File: src/rtl/ad_pkg.sv
// Shared definitions for the ADC sample path: word tags, default widths and
// the frame unpacker state encoding.
package ad_pkg;

  localparam int TAG_W     = 2;
  localparam int AD_DATA_W = 16;
  localparam int AD_NUM_CH = 6;
  localparam int AD_WORD_W = AD_DATA_W + TAG_W;

  localparam logic [TAG_W-1:0] TAG_SOF = 2'b01;
  localparam logic [TAG_W-1:0] TAG_MID = 2'b00;
  localparam logic [TAG_W-1:0] TAG_EOF = 2'b10;

  // One-hot unpacker states
  typedef enum logic [2:0] {
    ST_HUNT    = 3'b001,
    ST_COLLECT = 3'b010,
    ST_HOLD    = 3'b100
  } ad_state_e;

endpackage

File: src/rtl/ad_sat_cnt.sv
// Saturating up-counter: counts inc pulses and sticks at all-ones.
module ad_sat_cnt #(
  parameter int W = 16
) (
  input  logic         clk,
  input  logic         resetn,
  input  logic         inc,
  output logic [W-1:0] count
);

  // Increment on inc unless already at the maximum value
  always_ff @(posedge clk or negedge resetn) begin
    if (!resetn)                          count <= '0;
    else if (inc && (count != {W{1'b1}})) count <= count + W'(1);
  end

endmodule

File: src/rtl/ad_frame_unpack.sv
// Reader side of the ADC sample FIFO. Pops tagged words one at a time,
// aligns them into NUM_CH-channel frames and presents each complete frame
// with a valid/ready handshake. Framing errors are counted and force a
// resynchronisation on the next SOF.
module ad_frame_unpack
  import ad_pkg::*;
#(
  parameter int NUM_CH = AD_NUM_CH,
  parameter int DATA_W = AD_DATA_W,
  parameter int ERR_W  = 16
) (
  input  logic                     clk,
  input  logic                     resetn,
  input  logic                     fifo_empty,
  output logic                     fifo_rden,
  input  logic [DATA_W+TAG_W-1:0]  fifo_rdata,
  output logic                     frame_valid,
  input  logic                     frame_ready,
  output logic [NUM_CH*DATA_W-1:0] frame_data,
  output logic [ERR_W-1:0]         frame_err_cnt,
  output logic                     sync_lost
);

  localparam int                IDX_W    = $clog2(NUM_CH);
  localparam int                WORD_W   = DATA_W + TAG_W;
  localparam logic [IDX_W-1:0]  LAST_IDX = IDX_W'(NUM_CH - 1);

  ad_state_e                       state, state_d;
  logic                            rd_pend;
  logic [IDX_W-1:0]                idx, idx_d;

  // ch1..ch(N-1) are staged here; the last channel goes straight from the
  // FIFO word into the output register, so partial data never reaches
  // frame_data.
  logic [NUM_CH-2:0][DATA_W-1:0]   ch_q;
  logic [NUM_CH-1:0][DATA_W-1:0]   frame_q;

  logic [TAG_W-1:0]                tag;
  logic [DATA_W-1:0]               sample;
  logic                            cap;
  logic                            err;
  logic                            ch_we;
  logic [IDX_W-1:0]                ch_sel;
  logic                            load;

  assign tag    = fifo_rdata[WORD_W-1 -: TAG_W];
  assign sample = fifo_rdata[DATA_W-1:0];
  assign cap    = rd_pend;

  // Single outstanding read; no pops while a frame waits downstream.
  assign fifo_rden   = resetn && !fifo_empty && !rd_pend && (state != ST_HOLD);
  assign frame_valid = (state == ST_HOLD);
  assign frame_data  = frame_q;

  // State, slot index and read-in-flight registers
  always_ff @(posedge clk or negedge resetn) begin
    if (!resetn) begin
      state   <= ST_HUNT;
      idx     <= '0;
      rd_pend <= 1'b0;
    end else begin
      state   <= state_d;
      idx     <= idx_d;
      rd_pend <= fifo_rden;
    end
  end

  // Next-state decode: acts only on a captured word, except HOLD which
  // waits for the downstream handshake.
  always_comb begin
    state_d = state;
    idx_d   = idx;
    err     = 1'b0;
    ch_we   = 1'b0;
    ch_sel  = '0;
    load    = 1'b0;
    case (state)
      ST_HUNT: begin
        if (cap) begin
          if (tag == TAG_SOF) begin
            ch_we   = 1'b1;
            idx_d   = IDX_W'(1);
            state_d = ST_COLLECT;
          end else begin
            err     = 1'b1;
          end
        end
      end
      ST_COLLECT: begin
        if (cap) begin
          if (tag == TAG_SOF) begin
            // restart the frame on the new SOF, still an error
            ch_we   = 1'b1;
            idx_d   = IDX_W'(1);
            err     = 1'b1;
          end else if (tag == TAG_MID && idx < LAST_IDX) begin
            ch_we   = 1'b1;
            ch_sel  = idx;
            idx_d   = idx + IDX_W'(1);
          end else if (tag == TAG_EOF && idx == LAST_IDX) begin
            load    = 1'b1;
            idx_d   = '0;
            state_d = ST_HOLD;
          end else begin
            err     = 1'b1;
            idx_d   = '0;
            state_d = ST_HUNT;
          end
        end
      end
      ST_HOLD: begin
        if (frame_ready) state_d = ST_HUNT;
      end
      default: begin
        state_d = ST_HUNT;
        idx_d   = '0;
      end
    endcase
  end

  // Channel staging registers, written one slot per captured word
  always_ff @(posedge clk or negedge resetn) begin
    if (!resetn) begin
      ch_q <= '0;
    end else if (ch_we) begin
      for (int i = 0; i < NUM_CH - 1; i++)
        if (ch_sel == IDX_W'(i)) ch_q[i] <= sample;
    end
  end

  // Output frame register, loaded only when the EOF completes a frame
  always_ff @(posedge clk or negedge resetn) begin
    if (!resetn) begin
      frame_q <= '0;
    end else if (load) begin
      for (int i = 0; i < NUM_CH - 1; i++) frame_q[i] <= ch_q[i];
      frame_q[NUM_CH-1] <= sample;
    end
  end

  // One-cycle pulse following each framing error
  always_ff @(posedge clk or negedge resetn) begin
    if (!resetn) sync_lost <= 1'b0;
    else         sync_lost <= err;
  end

  ad_sat_cnt #(.W(ERR_W)) u_err_cnt (
    .clk    (clk),
    .resetn (resetn),
    .inc    (err),
    .count  (frame_err_cnt)
  );

endmodule

File: config.mk
export PLATFORM = ihp-sg13g2
export DESIGN_NAME = ad_frame_unpack
export DESIGN_NICKNAME = d
export VERILOG_FILES = /design/src/rtl/ad_pkg.sv /design/src/rtl/ad_sat_cnt.sv /design/src/rtl/ad_frame_unpack.sv
export SDC_FILE = /design/constraint.sdc
export NUM_CORES = 1
export LEC_CHECK = 0
export ABC_AREA = 1
export BUFFER_PORTS_ARGS = -buffer_cell sg13g2_buf_4
export CORE_ASPECT_RATIO = 1.75
export CORE_UTILIZATION = 34
export CTS_CLUSTER_DIAMETER = 30
export DETAILED_ROUTE_END_ITERATION = 16
export GPL_TIMING_DRIVEN = 0
export SLEW_MARGIN = 20
export SYNTH_ARGS = -nofsm -noshare
export SYNTH_HDL_FRONTEND = slang
export SYNTH_SLANG_ARGS = --single-unit
export TNS_END_PERCENT = 20
File: constraint.sdc
create_clock -name clk -period 2.1 [get_ports clk]
set_input_delay 0.315 -clock clk [delete_from_list [all_inputs] [get_ports clk]]
set_output_delay 0.315 -clock clk [all_outputs]
set_load 0.05 [all_outputs]
==> run summary, run 1 <==
Sorting the synthesized cells by area gives the leading types as sg13g2_dfrbpq_1 67%, sg13g2_mux2_1 10%, sg13g2_o21ai_1 6.5%. The first global-routing pass estimated 46960 um of wire. The final reports fail on fanout limit. The floorplan has 71 rows. The biggest fanout along the worst timing path was 8. For the weighted congestion at the end of routability-driven global placement, the log shows 0.5014.

No sink is reached through more buffers than the 3 on the longest clock path. The maximum operating frequency was 505.2 MHz; the max-fanout violation count was 1. The floorplan step defined a die boundary enclosing 0.05902 mm^2. The logs give 0 for the total of max-cap violations and 0 for the number of antenna violations at the first check in global routing.

The sequential-to-total area share from yosys stat is 0.6740. For the final database, setup skew stands at 0.01006 ns. The detail route stage leaves a number of antenna-violating nets equal to 0. STA puts the critical path data required time at 2.36 ns. The via count normalized by instance count works out to 6.071. In this run the critical register-to-register path is launched from u_err_cnt.count[1]. The area fraction of the dominant cell type after synthesis works out to 0.6740.

The run finished, with violations left. In this run the worst setup path begins at u_err_cnt.count[1]. For the total of hold buffers inserted after clock tree synthesis, the log shows 0. After synthesis, the mean cell area works out to 21.54 um^2. The area after detailed placement was 0.01699 mm^2.

The worst slew slack as a fraction of its limit is 0.8767. The vertical die dimension works out to 308.5 um. Entering global routing, the biggest net connects 17 pins.

The tools report the total count of max-transition violations in the final report as 0. Library cell occupying the most area in the post-synthesis netlist: sg13g2_dfrbpq_1. For this block, the routed nets add up to 32290 um of wire. The final clock period utilization by the worst path came out at 0.9427.

At the worst endpoint, the arrival time is 2.24 ns. The flip-flop and latch count after synthesis was 200. The worst setup path is captured at a flip-flop. The tools report the first-pass iteration count of the detailed router as 4. The number of clock sinks seen by CTS was 200; the total overflow reported by the global router was 0. The worst hold path begins at fifo_empty. Summed over all nets, wire length on Metal3 after detailed routing comes to 13990 um. The cell sitting at the root of the clock tree is a sg13g2_buf_8. At the pin with the least slew margin, the transition time is 0.3093 ns. The run gives 0 as the number of well taps.

The routed length per placed instance was 34.17 um; the source-to-sink clock delay at the later pin of the worst-skew pair was 0.38 ns. For the I/O pin total, the log shows 137. In this run the worst hold path is classified as input pin to flip-flop. IR analysis of the VDD net gives a maximum drop of 0.005482 V. The total half-perimeter wirelength after legalization and detailed placement is 24750 um, and the number of clock buffers inserted by TritonCTS is 49. The total via count after detailed routing was 5737; the Metal4 wire length was 609 um. Final standard cell utilization of the core: 0.4451. The via count of the first global-routing pass came out at 6092. Among all cell types in the netlist, the one instantiated most often is sg13g2_dfrbpq_1. The summed negative setup slack over all endpoints was 0 ns.

The finished cells cover 0.01863 mm^2. The count of final setup violators was 0; the detailed-routing wirelength on Metal2 was 17690 um. The post-detailed-route DRC marker count was 0. The tools report the total nets after synthesis as 697.

The element type at the critical path start was a flip-flop. The total power per unit cell area is 527.3 mW/mm^2. The kind of critical path was flip-flop to flip-flop. The logs give 0 for the count of endpoints failing hold in the final timing report and 0.3472 for the starting utilization of the core area. The global router's overall resource usage was 0.07327; the total number of H-tree levels was 5.

In this run, distinct cell masters in the synthesized netlist total 22. Layout net count: 961. The clock-pin transition on the worst setup and hold timing paths came out at 0.03 ns. The analysis attributes to cell leakage a power of 1.598 uW. The count of buffers from port buffering came out at 136. The tools report the count of mapped cells out of synthesis as 675. Die outline width: 191.3 um. TritonCTS built the clock tree.

Setup slack closes at 0.1204 ns. The share of final-layout standard cells stronger than drive strength 1 works out to 0.2317. The core region is 0.04187 mm^2.

The logs give 945 for the filler-free cell count of the finished design and 0.01454 mm^2 for the post-synthesis instance area. In the synthesized netlist, the cells that appear most often are 200 x sg13g2_dfrbpq_1, 118 x sg13g2_nand2_1, 104 x sg13g2_o21ai_1, 80 x sg13g2_mux2_1, 42 x sg13g2_inv_1. The logs give -0.2501 ns for the worst-case setup slack after placement and 1 for the total of warnings raised by yosys. After the first detailed-routing iteration, the DRC count stood at 208.

The number of placed instances, taps included, is 877. The most used flip-flop cell after synthesis is sg13g2_dfrbpq_1. The growth of design area from synthesis to finish is 28.18%, and the number of antenna repair diodes is 0. The final critical-path required period is 1.980 ns.
-- cells in the final DEF (no fill, tap or decap), types with 7 or more instances in the layout --
master,netlist,layout
sg13g2_nand3_1,21,21
sg13g2_buf_8,1,34
sg13g2_buf_1,32,105
sg13g2_nand2_2,22,23
sg13g2_o21ai_1,104,104
sg13g2_a21oi_1,7,7
sg13g2_inv_1,42,50
sg13g2_dfrbpq_1,200,200
sg13g2_nand2_1,118,117
sg13g2_nor2_1,10,10
sg13g2_buf_16,0,16
sg13g2_mux2_1,80,80
sg13g2_buf_4,2,139
sg13g2_nor2b_1,7,7
-- worst max-delay path: stages, from the launching register on --
cell and delay (ns):
sg13g2_dfrbpq_1 0.23, sg13g2_nand2_2 0.10, sg13g2_nor3_2 0.18, sg13g2_nand4_1 0.14
sg13g2_buf_2 0.11, sg13g2_nor3_2 0.14, sg13g2_nand3_1 0.16, sg13g2_nor3_2 0.18
sg13g2_nand3_1 0.10, sg13g2_buf_4 0.11, sg13g2_nand2_2 0.07, sg13g2_buf_8 0.10
sg13g2_buf_4 0.13, sg13g2_nand2_2 0.06, sg13g2_nand2_2 0.03
-- final cells by class --
| cell class | count | area, um^2 |
|---|---|---|
| Clock buffer | 49 | 1504 |
| Multi-Input combinational cell | 398 | 4229 |
| Fill cell | 2397 | 23230 |
| Clock inverter | 8 | 43.55 |
| Buffer | 35 | 284.9 |
| Sequential cell | 200 | 9798 |
| Inverter | 42 | 228.6 |
| Timing Repair Buffer | 213 | 2546 |
-- power by group --
group / switching (uW) / internal [uW]
Combinational: 406 / 230
Sequential: 128 / 5620
Clock: 1160 / 2270
Total: 1700 / 8130
-- cell families (layout without fill, tap and decap cells) --
group           Yosys count  count (layout)  synth area share
xor+xnor                  7               7          0.006990
mux                      80              80           0.09985
flops                   200             200            0.6740
buf+inv                  77             347           0.03532
compound gates          114             114           0.07176
simple gates            197             197            0.1121
-- timing repair --
item                                    in CTS  in global routing
endpoints found under the setup margin       9                 24
setup buffers                                3                  8
pin swaps                                    2                  3
gates resized for setup                      1                  4
-- layer usage --
| layer | part of all wire | up-vias | global-route usage |
|---|---|---|---|
| Metal1 | - | 2953 | - |
| Metal2 | 0.55 | 2714 | 0.1877 |
| Metal3 | 0.43 | 70 | 0.1127 |
| Metal4 | 0.019 | 0 | 0 |
| Metal5 | 0 | - | 0 |
-- state kept, by name (all words and copies together), names as in the netlist --
| signal | cells |
|---|---|
| cap | 1 |
| state | 3 |
| idx | 3 |
| u_err_cnt.count | 16 |
| sync_lost | 1 |
| ch_q | 80 |
| frame_data | 96 |
-- stage by stage --
step | total power (uW) | hold WS [ns]
6_report | 9825 | 0.08467
3_3_place_gp | 6391 | 0.2766
5_1_grt | 10120 | 0.05687
2_1_floorplan | 6163 | 0.2676
3_5_place_dp | 6430 | 0.2811
4_1_cts | 9862 | 0.05881
-- final timing paths --
| check | end | slack [ns] | cells past startpoint |
|---|---|---|---|
| min | cap | 0.08 | 2 |
| max | u_err_cnt.count[7] | 0.12 | 14 |
| min in group asynchronous | idx[2] | 0.47 | 3 |
| max reg2reg | u_err_cnt.count[7] | 0.12 | 14 |
| min reg2reg | ch_q[71] | 0.29 | 2 |
| max in group asynchronous | frame_data[10] | 0.82 | 6 |
Note: power is estimated with default switching activity, not from simulation.
==> run 2: changes to the inputs <==
clock period = 2 ns   (was 2.1 ns; I/O delays follow)
==> run summary, run 2 (synthesis gave the netlist of run 1 again) <==
The final reports fail on fanout limit. The library cells used most frequently in the layout, excluding fill and tap cells, are 198 x sg13g2_dfrbpq_1, 139 x sg13g2_buf_4, 117 x sg13g2_nand2_1. Worst slew slack as a fraction of its limit: 0.8702. The total area inside the core boundary comes to 0.04187 mm^2. The filler cells instantiated in the layout total 2396. Derived from the worst setup path, the maximum achievable clock frequency is 541.3 MHz.

Compared with the post-synthesis result, the final layout area differs by 28.28%. The via count of the first global-routing pass came out at 6100. The source-to-sink clock delay at the later pin of the worst-skew pair was 0.38 ns. In this run the critical register-to-register path is captured at u_err_cnt.count[10]. The number of antenna violations at the first check in global routing is 0. The post-detailed-route DRC marker count was 0. The die is 191.3 um wide.

The run finished, with violations left. The floorplan step defined a die boundary enclosing 0.05902 mm^2. CTS placed an instance of sg13g2_buf_8 at the clock tree root.

For the finished layout, the period the worst path requires is 1.847 ns. Tracing the worst setup path back leads to its startpoint at u_err_cnt.count[1]. The min-delay analysis places its worst path in the category input pin to flip-flop. The run gives 0 as the total count of max-transition violations in the final report. The total power was 10330 uW; the total half-perimeter wirelength after legalization and detailed placement was 24750 um. The floorplan has 71 rows.

The routed layout has 5779 vias. At the pin with the least slew margin, the transition time is 0.3254 ns. From bottom edge to top edge, the die measures 308.5 um. Input and output buffers added on the ports amount to 136.

After the last flow step, the layout net total stands at 961. The total of max-cap violations is 0. Summed over all layers, the routed wires come to 32250 um.

The clock tree synthesis step divided the H-tree into 5 levels. In this run the register-to-register setup slack is 0.15 ns. STA classifies the critical path endpoint as a flip-flop. For this design the static power due to leakage is 1.597 uW. Setup violations remaining at the end of the flow were counted as 0.

The clock-pin transition on the worst setup and hold timing paths was 0.03 ns; the number of antenna repair diodes was 0. The final clock period utilization by the worst path is 0.9237, and the total power per unit cell area is 553.7 mW/mm^2. Once placement completed, the tool counted placed cells totaling 877. The tools report the count of endpoints failing hold in the final timing report as 0. In this run the cell area measured after placement is 0.01699 mm^2. Of all nets on the critical path, the largest fanout is 8.

The run gives 0 as the number of well taps. In this run the critical register-to-register path is launched from u_err_cnt.count[1]. VDD sags by at most 0.005781 V. For the worst setup path, the data arrival time is 2.11 ns.

In the final timing run, aggregate negative setup slack is 0 ns. The number of clock buffers inserted by TritonCTS was 49. In this run the worst setup path terminates at u_err_cnt.count[10].

Filler-free cell count of the finished design: 945. The finished cells cover 0.01865 mm^2. At the end of routability-driven placement, the weighted congestion stood at 0.5014. For the final database, setup skew stands at 0.009840 ns. The logs give 2.26 ns for the required time of the worst setup path and 46990 um for the global-route wire length before repair.

After detailed routing, the average wire length per cell comes to 34.12 um. Across the whole layout, storage elements account for 0.009801 mm^2. The most common cell after layout, fill and taps aside is sg13g2_dfrbpq_1. The max-fanout violation count is 1. The largest net degree at the start of global routing is 17, and the number of clock sinks seen by CTS is 200.

The via count normalized by instance count was 6.115; the share of final-layout standard cells stronger than drive strength 1 was 0.2392. The total overflow reported by the global router was 0; the number of DRC markers in iteration 0 was 204. TritonCTS built the clock tree. During I/O placement, the number of pins put on the boundary was 137. The multi-input combinational cells in the finished layout cover a total of 0.004233 mm^2.

For the worst flop-to-flop path, the logic depth is 14. Counting along the longest clock path gives a buffer depth of 3. The antenna violation net count after detailed routing came out at 0. The tools report the global router's overall resource usage as 0.07332. The kind of critical path is flip-flop to flip-flop.

The starting utilization of the core area came out at 0.3472. The first TritonRoute pass finished after 4 iterations. The register with the most flip-flops in the layout has 96 of them.

The worst setup path is launched from a flip-flop. The tools report the total of hold buffers inserted after clock tree synthesis as 0.
run 2: changes by cell type in the layout (fill, tap and decap cells not counted):
| cell | delta |
|---|---|
| sg13g2_buf_1 | -4 |
| sg13g2_buf_2 | +4 |
| sg13g2_dfrbpq_1 | -2 |
| sg13g2_dfrbpq_2 | +2 |
| sg13g2_nor2_1 | -1 |
| sg13g2_nor2_2 | +1 |
run 2: cell type report:
| class | instances | share of cell area |
|---|---|---|
| Sequential cell | 200 | 0.5256 |
| Timing Repair Buffer | 213 | 0.1369 |
| Clock inverter | 8 | 0.002335 |
| Inverter | 42 | 0.01226 |
| Clock buffer | 49 | 0.08066 |
| Buffer | 35 | 0.01528 |
| Multi-Input combinational cell | 398 | 0.2270 |
run 2: worst min-delay path by stage:
stage,start,endpoint,slack (ns),cells after the start
floorplan,ch_q[0],ch_q[0],0.27,2
global placement,ch_q[6],ch_q[6],0.28,2
detailed placement,ch_q[72],ch_q[72],0.28,2
CTS,fifo_empty,cap,0.04,2
global route,fifo_empty,cap,0.04,2
finish,fifo_empty,cap,0.07,2
run 2: layer usage:
metal	wire length [um]	GRT usage
Metal2	17460	0.1879
Metal3	13990	0.1127
Metal4	794	0
Metal5	0	0
run 2: through the flow:
| step | utilization | hold slack (ns) | setup WS, ns |
|---|---|---|---|
| after floorplan | - | 0.2676 | 0.1278 |
| after global placement | 0.3944 | 0.2766 | -0.2374 |
| after detailed placement | 0.4058 | 0.2811 | -0.3501 |
| after CTS | 0.4436 | 0.04381 | 0.03064 |
| after global routing | 0.4454 | 0.04187 | -0.01312 |
| final | 0.4454 | 0.06920 | 0.1527 |
run 2: where the power goes:
group | total (uW) | switching (uW) | internal [uW]
sequential | 6040 | 135 | 5910
combinational | 668 | 426 | 242
clock | 3610 | 1220 | 2390
run 2: what timing repair did:
action / CTS / global route
pin swaps: 3 / 4
endpoints found under the setup margin: 19 / 54
resized for setup: 2 / 10
setup buffers: 4 / 7
endpoints found under the hold margin: 0 / 0
run 2: critical path: stages (launching register included):
cell,delay (ns)
sg13g2_dfrbpq_2,0.21
sg13g2_nand2_2,0.09
sg13g2_nor3_2,0.18
sg13g2_nand4_1,0.14
sg13g2_buf_2,0.11
sg13g2_nor3_2,0.15
sg13g2_nand3_1,0.15
sg13g2_nor3_2,0.13
sg13g2_nand3_1,0.10
sg13g2_buf_4,0.11
sg13g2_nand2_2,0.06
sg13g2_buf_8,0.10
sg13g2_buf_4,0.13
sg13g2_nand2_2,0.06
sg13g2_nand2_2,0.03
==> run 3: changes to the inputs <==
CELL_PAD_IN_SITES_DETAIL_PLACEMENT = 1   (was unset)
CELL_PAD_IN_SITES_GLOBAL_PLACEMENT = 1   (was unset)
GPL_TIMING_DRIVEN = unset   (was 0)
PLACE_DENSITY_LB_ADDON = 0.1   (was unset)
==> run summary, run 3 (synthesis gave the netlist of run 1 again) <==
For this run the aggregate overflow at the end of global routing stands at 0. Cell internal power was estimated by the tool at 8529 uW. Global router's overall resource usage: 0.07194.

The required time of the worst setup path is 2.26 ns. The most common cell after layout, fill and taps aside was sg13g2_dfrbpq_1. The run gives 2677 as the number of inserted filler cells in the final layout. The number of rows in the core area is 71, and the share of final-layout standard cells stronger than drive strength 1 is 0.2413.

The post-CTS repair timing setup buffer count is 0. The number of antenna repair diodes is 0, and the antenna violation net count after detailed routing is 0. The final standard cell utilization of the core was 0.4409; the final critical-path required period was 1.721 ns. STA puts the critical path data arrival time at 1.98 ns.

The pin slew with the least headroom to its limit was 0.3190 ns. The flow ran to the end, but the final reports show violations. For the global-route wire length before repair, the log shows 46910 um. The final layout contains 936 nets.

The checks that failed: fanout limit. Number of cells traversed by the worst hold path: 2. The logs give 3 for the largest buffer count on any clock path and 17 for the largest net degree at the start of global routing. The die covers 0.05902 mm^2. The total count of max-transition violations in the final report was 0; the leakage power figure was 1.532 uW. The number of antenna violations at the first check in global routing is 0, and the source-to-sink clock delay at the later pin of the worst-skew pair is 0.38 ns. The clock network power share was 0.349; the first-pass iteration count of the detailed router was 4. Element type at the critical path start: a flip-flop. The number of clock buffers added by TritonCTS is 49. Power spread over the standard cell area amounts to 558.4 mW/mm^2. The relative contribution of combinational cells to total power is 0.064, and the max-fanout violation count is 1. The final clock period utilization by the worst path works out to 0.8607. The post-detailed-route DRC marker count was 0; the summed negative setup slack over all endpoints was 0 ns. The routed layout has 5617 vias. Derived from the worst setup path, the maximum achievable clock frequency is 580.9 MHz.

By startpoint and endpoint, the worst setup path is classified as flip-flop to flip-flop. The floorplan step set the die width to 191.3 um. Clock-pin transition on the worst setup and hold timing paths: 0.03 ns.

Setup violations remaining at the end of the flow were counted as 0. Switching share of power: 0.1724. The post-cts sizing count was 0. Setup repair after global routing left no endpoint under its margin. The top cell types in the final layout, fill and taps aside, are 200 x sg13g2_dfrbpq_1, 137 x sg13g2_buf_4, 118 x sg13g2_nand2_1.

The depth of the most critical reg-to-reg path was 11. Dividing the detail-routed wire length by the instance count gives 33.72 um. The register with the most flip-flops in the layout has 96 of them. Cell at the root of the clock tree: sg13g2_buf_8. The I/O pin total is 137, and the maximum clock skew at final layout is 0.008588 ns. The H-tree was split into 5 levels.

The placeable core area was 0.04187 mm^2; the count of buffers from port buffering was 136. The number of clock sinks seen by CTS was 200. The worst min-delay path category was input pin to flip-flop.

Via count of the first global-routing pass: 6125. TritonCTS built the clock tree. The starting utilization of the core area came out at 0.3472. The number of DRC markers in iteration 0 is 233, and the total half-perimeter wirelength after legalization and detailed placement is 23950 um. The tools report the number of well taps as 0. Total of max-cap violations: 0.

The count of endpoints failing hold in the final timing report is 0, and the biggest fanout along the worst timing path is 8. The maximum resistive drop on vdd is 0.009254 V. The via count normalized by instance count came out at 6.105. For this design the total switching power over the nets is 1777 uW.

The worst setup path is captured at a flip-flop. The logs give 0.8728 for the worst slew slack as a fraction of its limit and 0.587 for the share of total power in sequential cells. At the end of routability-driven placement, the weighted congestion stood at 0.5060.

From bottom edge to top edge, the die measures 308.5 um. Hold repair after CTS inserted 0 buffers. The run gives 31020 um as the wire length after detailed routing.

The growth of design area from synthesis to finish was 26.98%.
[run 3: final cells by class]
class	instances	area, um^2	share of cell area
clock buffer	49	1504	0.08148
clock inverter	8	43.55	0.002359
inverter	42	228.6	0.01238
multi-input combinational	398	4226	0.2289
sequential	200	9798	0.5308
timing repair buffer	223	2660	0.1441
[run 3: power groups by stage]
stage / clock, uW / combinational, uW / sequential (uW)
after detailed placement: 0 / 664 / 6100
after global routing: 3830 / 741 / 6080
after CTS: 3640 / 667 / 6060
after global placement: 0 / 643 / 6090
final: 3590 / 661 / 6050
after floorplan: 0 / 345 / 6130
[run 3: final timing paths]
kind	slack, ns	to	startpoint
worst max register to register	0.28	u_err_cnt.count[7]	u_err_cnt.count[0]
min in group asynchronous	0.18	ch_q[10]	resetn
worst min-delay path	0.06	cap	fifo_empty
worst min register to register	0.29	ch_q[33]	ch_q[33]
max in group asynchronous	1.08	u_err_cnt.count[5]	resetn
worst max-delay path	0.28	u_err_cnt.count[7]	u_err_cnt.count[0]
[run 3: layer usage]
metal / wire [um] / global-route usage / up-vias
Metal5: 0 / 0 / -
Metal4: 468 / 0 / 2
Metal1: - / - / 2915
Metal3: 12700 / 0.1028 / 52
Metal2: 17850 / 0.1944 / 2648
[run 3: through the flow]
| step | worst slack [ns] | cells | total power [uW] | area, um^2 | hold WS (ns) |
|---|---|---|---|---|---|
| global placement | 0.3418 | 863 | 6733 | 16910 | 0.2773 |
| floorplan | 0.1278 | 675 | 6472 | 14540 | 0.2676 |
| finish | 0.2786 | 920 | 10310 | 18460 | 0.06426 |
| CTS | 0.2688 | 920 | 10370 | 18460 | 0.04646 |
| detailed placement | 0.2784 | 863 | 6768 | 16910 | 0.2819 |
| global route | 0.08708 | 920 | 10650 | 18460 | 0.03919 |
[run 3: critical path, cell delays in order (launching register included)]
cell,delay (ns)
sg13g2_dfrbpq_1,0.24
sg13g2_nand2_2,0.10
sg13g2_nor3_2,0.10
sg13g2_nand4_1,0.21
sg13g2_nor3_2,0.19
sg13g2_nand3_1,0.15
sg13g2_nor3_2,0.10
sg13g2_nand3_1,0.14
sg13g2_nand2_2,0.14
sg13g2_buf_8,0.13
sg13g2_nand2_2,0.05
sg13g2_nand2_2,0.04
